`src/rtl/user_io_pkg.sv`:
```
// Shared constants for the user I/O slice: pin map, output-enable encoding,
// conditioned channel order and debounce depth defaults.
package user_io_pkg;

    localparam int PIN_RESET  = 23;
    localparam int PIN_ENABLE = 22;
    localparam int PIN_SWITCH = 11;
    localparam int PIN_BUTTON = 10;

    // Bit positions inside the conditioner's channel vectors
    localparam int CH_RESET  = 0;
    localparam int CH_ENABLE = 1;
    localparam int CH_SWITCH = 2;
    localparam int CH_BUTTON = 3;

    localparam logic OUTPUT_ENABLE  = 1'b1;
    localparam logic OUTPUT_DISABLE = 1'b0;

    localparam int DEBOUNCE_CYCLES_HW  = 50000;
    localparam int DEBOUNCE_CYCLES_SIM = 4;

    // A single-cycle debounce still needs one counter bit
    function automatic int cnt_width(input int cycles);
        return (cycles > 1) ? $clog2(cycles) : 1;
    endfunction

endpackage

```
`src/rtl/debounce_channel.sv`:
```
// One conditioned pin: synchroniser chain, stability counter, debounced level,
// registered rise/fall pulses and a press-toggled level.
module debounce_channel
    import user_io_pkg::*;
#(
    parameter int SYNC_STAGES     = 2,
    parameter int DEBOUNCE_CYCLES = DEBOUNCE_CYCLES_HW
) (
    input  logic clk,
    input  logic rst,
    input  logic raw,
    output logic level,
    output logic rise,
    output logic fall,
    output logic toggle
);
    localparam int             CW       = cnt_width(DEBOUNCE_CYCLES);
    localparam logic [CW-1:0]  CNT_LAST = CW'(DEBOUNCE_CYCLES - 1);

    logic [SYNC_STAGES-1:0] sync_q;
    logic [CW-1:0]          cnt;
    logic                   synced;
    logic                   mismatch;
    logic                   accept;

    assign synced   = sync_q[SYNC_STAGES-1];
    assign mismatch = synced ^ level;
    // Counter saturates at CNT_LAST and clears on acceptance, so it never wraps
    assign accept   = mismatch && (cnt == CNT_LAST);

    always_ff @(posedge clk) begin
        if (rst) begin
            sync_q <= '0;
            cnt    <= '0;
            level  <= 1'b0;
            rise   <= 1'b0;
            fall   <= 1'b0;
            toggle <= 1'b0;
        end else begin
            sync_q <= {sync_q[SYNC_STAGES-2:0], raw};
            if (!mismatch || accept) cnt <= '0;
            else                     cnt <= cnt + 1'b1;
            if (accept) level <= synced;
            rise   <= accept & synced;
            fall   <= accept & ~synced;
            toggle <= toggle ^ (accept & synced);
        end
    end

endmodule

```
`src/rtl/io_input_conditioner.sv`:
```
// Conditions the raw user pins into clean levels, edge pulses and toggles.
// Downstream: level_out[CH_RESET] is the counter reset, toggle_out[CH_BUTTON]|level_out[CH_ENABLE] its enable.
module io_input_conditioner
    import user_io_pkg::*;
#(
    parameter int NUM_INPUTS      = 4,
    parameter int SYNC_STAGES     = 2,
`ifdef SIM
    parameter int DEBOUNCE_CYCLES = DEBOUNCE_CYCLES_SIM
`else
    parameter int DEBOUNCE_CYCLES = DEBOUNCE_CYCLES_HW
`endif
) (
    input  logic                  clk,
    input  logic                  rst,
    input  logic [NUM_INPUTS-1:0] raw_in,
    output logic [NUM_INPUTS-1:0] level_out,
    output logic [NUM_INPUTS-1:0] rise_pulse,
    output logic [NUM_INPUTS-1:0] fall_pulse,
    output logic [NUM_INPUTS-1:0] toggle_out
);

    for (genvar i = 0; i < NUM_INPUTS; i++) begin : g_ch
        debounce_channel #(
            .SYNC_STAGES    (SYNC_STAGES),
            .DEBOUNCE_CYCLES(DEBOUNCE_CYCLES)
        ) u_ch (
            .clk   (clk),
            .rst   (rst),
            .raw   (raw_in[i]),
            .level (level_out[i]),
            .rise  (rise_pulse[i]),
            .fall  (fall_pulse[i]),
            .toggle(toggle_out[i])
        );
    end

endmodule
```
`config.mk`:
```
export PLATFORM = ihp-sg13g2
export DESIGN_NAME = io_input_conditioner
export DESIGN_NICKNAME = d
export VERILOG_FILES = /design/src/rtl/user_io_pkg.sv /design/src/rtl/debounce_channel.sv /design/src/rtl/io_input_conditioner.sv
export SDC_FILE = /design/constraint.sdc
export NUM_CORES = 1
export LEC_CHECK = 0
export BUFFER_PORTS_ARGS = -buffer_cell sg13g2_buf_2
export CAP_MARGIN = 20
export CELL_PAD_IN_SITES_DETAIL_PLACEMENT = 0
export CELL_PAD_IN_SITES_GLOBAL_PLACEMENT = 1
export CORE_MARGIN = 20
export CORE_UTILIZATION = 30
export CTS_CLUSTER_DIAMETER = 40
export DETAILED_ROUTE_END_ITERATION = 8
export HOLD_SLACK_MARGIN = 0.1
export PLACE_DENSITY = 0.61
export SYNTH_ARGS = -nofsm -noshare
export SYNTH_HDL_FRONTEND = slang
export SYNTH_SLANG_ARGS = --single-unit
export TNS_END_PERCENT = 50
```
`constraint.sdc`:
```
create_clock -name clk -period 1.8 [get_ports clk]
set_input_delay 0.18 -clock clk [delete_from_list [all_inputs] [get_ports clk]]
set_output_delay 0.18 -clock clk [all_outputs]
set_load 0.05 [all_outputs]
```
Word level (Yosys, flattened, before mapping):

Cells that the tools add are included.

* add/sub/neg operators: 4
* multiply operators: 0
* div/mod/pow operators: 0
* $lt $le $gt $ge: 0
* eq/ne operators: 4
* shifts and indexed selects: 0
* multiplexer cells: 0
* bitwise logic cells: 20
* reductions and logical operators: 16

Operator list (count)
* $add A16 B1 Y16 const B: 4
* $eq A16 B16 Y1 const B: 4
* $and A1 B1 Y1: 8
* $reduce_or A2 Y1: 4
* $xor A1 B1 Y1: 8
* $logic_and A1 B1 Y1: 4
* $logic_not A1 Y1: 4
* $logic_or A1 B1 Y1: 4
* $not A1 Y1: 4

* register bits after elaboration: 88
* latch bits: 0
* memory bits (writable): 0
* ROM bits: 0
* output and inout port bits: 16
* logic and storage cells: 68
* memories: 0

Depth between registers and ports, before layout:

* depth in word-level cells: 4
* depth in mapped cells: 9
* depth with buffers taken out: 4

Cells and area by module:

Synthesis repeated with hierarchy kept, for this count alone.

* cells, all modules: 452
* area total of the unflattened synthesis: 8665.6 µm²

By module, submodules not included
* debounce_channel: times used 4, cells each 113, area each 2166.4 µm²

Worst setup path before layout:

No wires, ideal clock.

* path kind: reg-to-reg
* from: register g_ch[2].u_ch.cnt[0]
* to: register g_ch[2].u_ch.cnt[13]
* library setup time: 0.120 ns
* data arrival time: 1.063 ns
* setup slack: 0.618 ns
* cell stages (with the launch flop): 10
* path through: dfrbpq_1 buf_8 nand4_1 buf_4 or4_1 buf_4 o21ai_1 buf_8 buf_16 nor2_2

* longest elaborated chain between the ends: 4
* elaborated cells between the ends (all ways): 5

Ends and longest elaborated chain
* start: declaration: RTL line debounce_channel.sv:21 `logic [CW-1:0] cnt;`
* start signal: assignment: RTL line debounce_channel.sv:42 `else cnt <= cnt + 1'b1;`
* parallel branches: the longest is 4 deep, another holds $add A16 B1 Y16

Several ways; the timed one is not identified.
A chain may end at the register's enable or synchronous reset.

Final worst setup path:

* from: register g_ch[3].u_ch.cnt[0]
* to: register g_ch[3].u_ch.cnt[1]

* longest elaborated chain between the ends: 4
* elaborated cells between the ends (all ways): 5

Ends and longest elaborated chain (RTL line)
* start: declaration: debounce_channel.sv:21
* start signal: assignment: debounce_channel.sv:42
* parallel branches: the longest is 4 deep, another holds $add A16 B1 Y16

Several ways; the timed one is not identified.

==> metrics.txt <==
Final Cycle Share 0.781; DR WL Metal3 4810 µm; fraction of layout cells with a size suffix above 1 0.106; pin count of the biggest net entering global routing 17; Leak 1.13 µW; Post-Syn Area slightly above 0.008 mm²; largest family of logic cells by synthesized area simple AND/OR/NAND/NOR gates; total gr overflow 0; die area 0.0423 mm²; worst-case clock buffer depth 2; PnR worst setup slack about 0.4 ns; fmax approximately 700 MHz; overall routed net length between 10000 and 15000 µm; RSZ-0062 raised after global routing false; yosys warns 1; simple-gate share of the synthesized area 0.250; post-synthesis sequential area ratio 0.524; via-per-instance ratio around 5.4; synthesis-to-layout area growth 14.1%; status complete, but fails checks; DR vias between 3000 and 4000; Max rail drop VDD 5.12 mV; Num CTS Buffers 17; mux cell area share after synthesis 0.00881; CP Launch Type flop; vias in the first global route roughly 3200; Setup Skew roughly 0.0046 ns; Final Hold Fails 0; crit path kind reg2reg; diode count 0; Pins Over Slew Limit 0; CTS clk-pin slew, worst paths approximately 0.030 ns; crit end category flop; Synth Area per Inst around 18 µm²; Pwr Density around 500 mW/mm²; # DRC 0; Max-Cap Viols 0; Slew HR 0.835; clock sinks 88; HPWL Detailed a little over 8000 µm; Critical Path RT a little under 2 ns; initial antenna violation count 0; Final nets 559; first-pass iteration count of the detailed router 4; post-synthesis compound-gate area fraction 0.0203; Final ANT Viol Nets 0; xor/xnor cell area share of the yosys netlist 0.108; Mapped Cells roughly 460; gr usage total 0.0383; CTS tree built; final setup fails 0; Die H ~210 µm; CP max FO 8; Distinct cells, synth 30; Top Ports 22; 1st-iter DRT viols 170; initial core utilization 0.307; tap cell count 0; WL Metal2 6140 µm; failing checks max-fanout violations; final worst path period need 1.41 ns; max-fanout violation count 1; Slew @ Worst Pin around 0.41 ns; Die X 206 µm; # hold bufs at CTS 5; Worst Path Arrival 1.58 ns; first-pass GRT wire length 18600 µm; Final TNS setup 0 ns; # Post-CTS Setup Buffers 0; WL/cell 19.7 µm; Yosys reg bits 88; # H-tree levels 4; Final Wtd Congestion around 0.47; post-cts gate resize count 0; Placeable Area about 0.027 mm²; worst min-delay path class reg2reg; Clock Root Buffer buf_8; Metal4 WL a little under 100 µm; worst skew pair latency 0.30 ns; Placement Setup Slack 0.400 ns; Buffers on Ports 21; row cnt 43
==> power breakdown <==
| group | switching [µW] | total [µW] | internal, µW |
|---|---|---|---|
| sequential | 5.66 | 2660 | 2660 |
| clock | 609 | 1950 | 1340 |
| combinational | 41.2 | 60.3 | 19.0 |
==> synth_stat cells <==
library cell / number / area [µm²]
dfrbpq_1: 88 / 4310
nor2_1: 56 / 406
xnor2_1: 44 / 639
buf_1: 35 / 254
nor4_1: 32 / 348
nand4_1: 21 / 229
nor2_2: 20 / 218
nand3_1: 19 / 172
nand2_1: 17 / 123
xor2_1: 17 / 247
inv_1: 15 / 81.6
nor2b_1: 15 / 136
o21ai_1: 10 / 90.7
nor3_1: 9 / 81.6
buf_4: 8 / 116
a21oi_1: 7 / 63.5
buf_8: 6 / 142
or2_1: 6 / 54.4
or4_1: 6 / 87.1
buf_2: 5 / 45.4
and2_1: 4 / 36.3
and4_1: 4 / 58.1
mux2_1: 4 / 72.6
nand2b_1: 4 / 36.3
or3_1: 4 / 50.8
buf_16: 2 / 90.7
a21o_1: 1 / 12.7
and3_1: 1 / 12.7
or2_2: 1 / 10.9
tiehi: 1 / 7.26
==> cell usage in the layout, fill, tap and decap left out, drive strengths merged, types with 4 or more instances in the layout <==
master       instances
or2                  7
dlygate4sd3          5
or4                  6
o21ai               10
tiehi               88
or3                  4
nand3               19
dfrbpq              88
xnor2               44
inv                 23
nor2                76
and4                 4
nor2b               15
nand2               17
a21oi                7
nor4                32
nor3                 9
mux2                 4
and2                 4
xor2                17
buf                 53
nand2b               4
nand4               21
==> final cells by class <==
type | count | area [µm²]
Clock buffer | 17 | 749
Clock inverter | 8 | 43.5
Fill cell | 1725 | 17400
Inverter | 15 | 81.6
Multi-Input combinational cell | 302 | 3190
Sequential cell | 88 | 4310
Tie cell | 88 | 639
Timing Repair Buffer | 41 | 381
==> flip-flops by register name, indices dropped and copies added (netlist names) <==
| name | cells |
|---|---|
| g_ch.u_ch.sync_q | 8 |
| g_ch.u_ch.rise | 4 |
| g_ch.u_ch.fall | 4 |
| g_ch.u_ch.toggle | 4 |
| g_ch.u_ch.cnt | 64 |
| g_ch.u_ch.level | 4 |
==> layer usage <==
metal   vias up  GRT usage  share of wire
Metal1     1698          -              -
Metal2     1294     0.0964           0.56
Metal3       23     0.0607           0.44
Metal4        0          0         0.0088
Metal5        -          0              0
==> worst paths after layout <==
kind | startpoint | endpoint | slack (ns) | cells past startpoint
setup reg to reg | g_ch[3].u_ch.cnt[0] | g_ch[3].u_ch.cnt[1] | 0.39 | 5
setup / recovery | g_ch[3].u_ch.cnt[0] | g_ch[3].u_ch.cnt[1] | 0.39 | 5
hold reg to reg | g_ch[3].u_ch.sync_q[0] | g_ch[3].u_ch.sync_q[1] | 0.26 | 1
hold / removal | g_ch[3].u_ch.sync_q[0] | g_ch[3].u_ch.sync_q[1] | 0.26 | 1
==> worst max-delay path, stage by stage, from the launching register on <==
cell	delay, ns
dfrbpq_1	0.24
nand4_1	0.15
or4_1	0.26
o21ai_1	0.26
buf_1	0.28
nor2_1	0.08
==> cells by family (layout without fill, tap and decap cells) <==
group / after synthesis / in the layout
AO/OA/AOI/OAI: 18 / 18
AND/OR/NAND/NOR: 219 / 219
buffers and inverters: 71 / 81
multiplexers: 4 / 4
other: 1 / 88
flip-flops: 88 / 88
XOR/XNOR: 61 / 61
==> per-stage QoR <==
| stage | instances | cell area, µm² | utilization | total power (µW) | hold WS (ns) |
|---|---|---|---|---|---|
| after detailed placement | 529 | 8520 | 0.317 | 2740 | 0.254 |
| after global routing | 559 | 9390 | 0.350 | 4810 | 0.271 |
| after floorplan | 549 | 8870 | - | 2740 | 0.246 |
| after global placement | 529 | 8520 | 0.317 | 2740 | 0.252 |
| after CTS | 559 | 9390 | 0.350 | 4730 | 0.262 |
| final | 559 | 9390 | 0.350 | 4680 | 0.259 |
(Power assumes the default switching activity.)
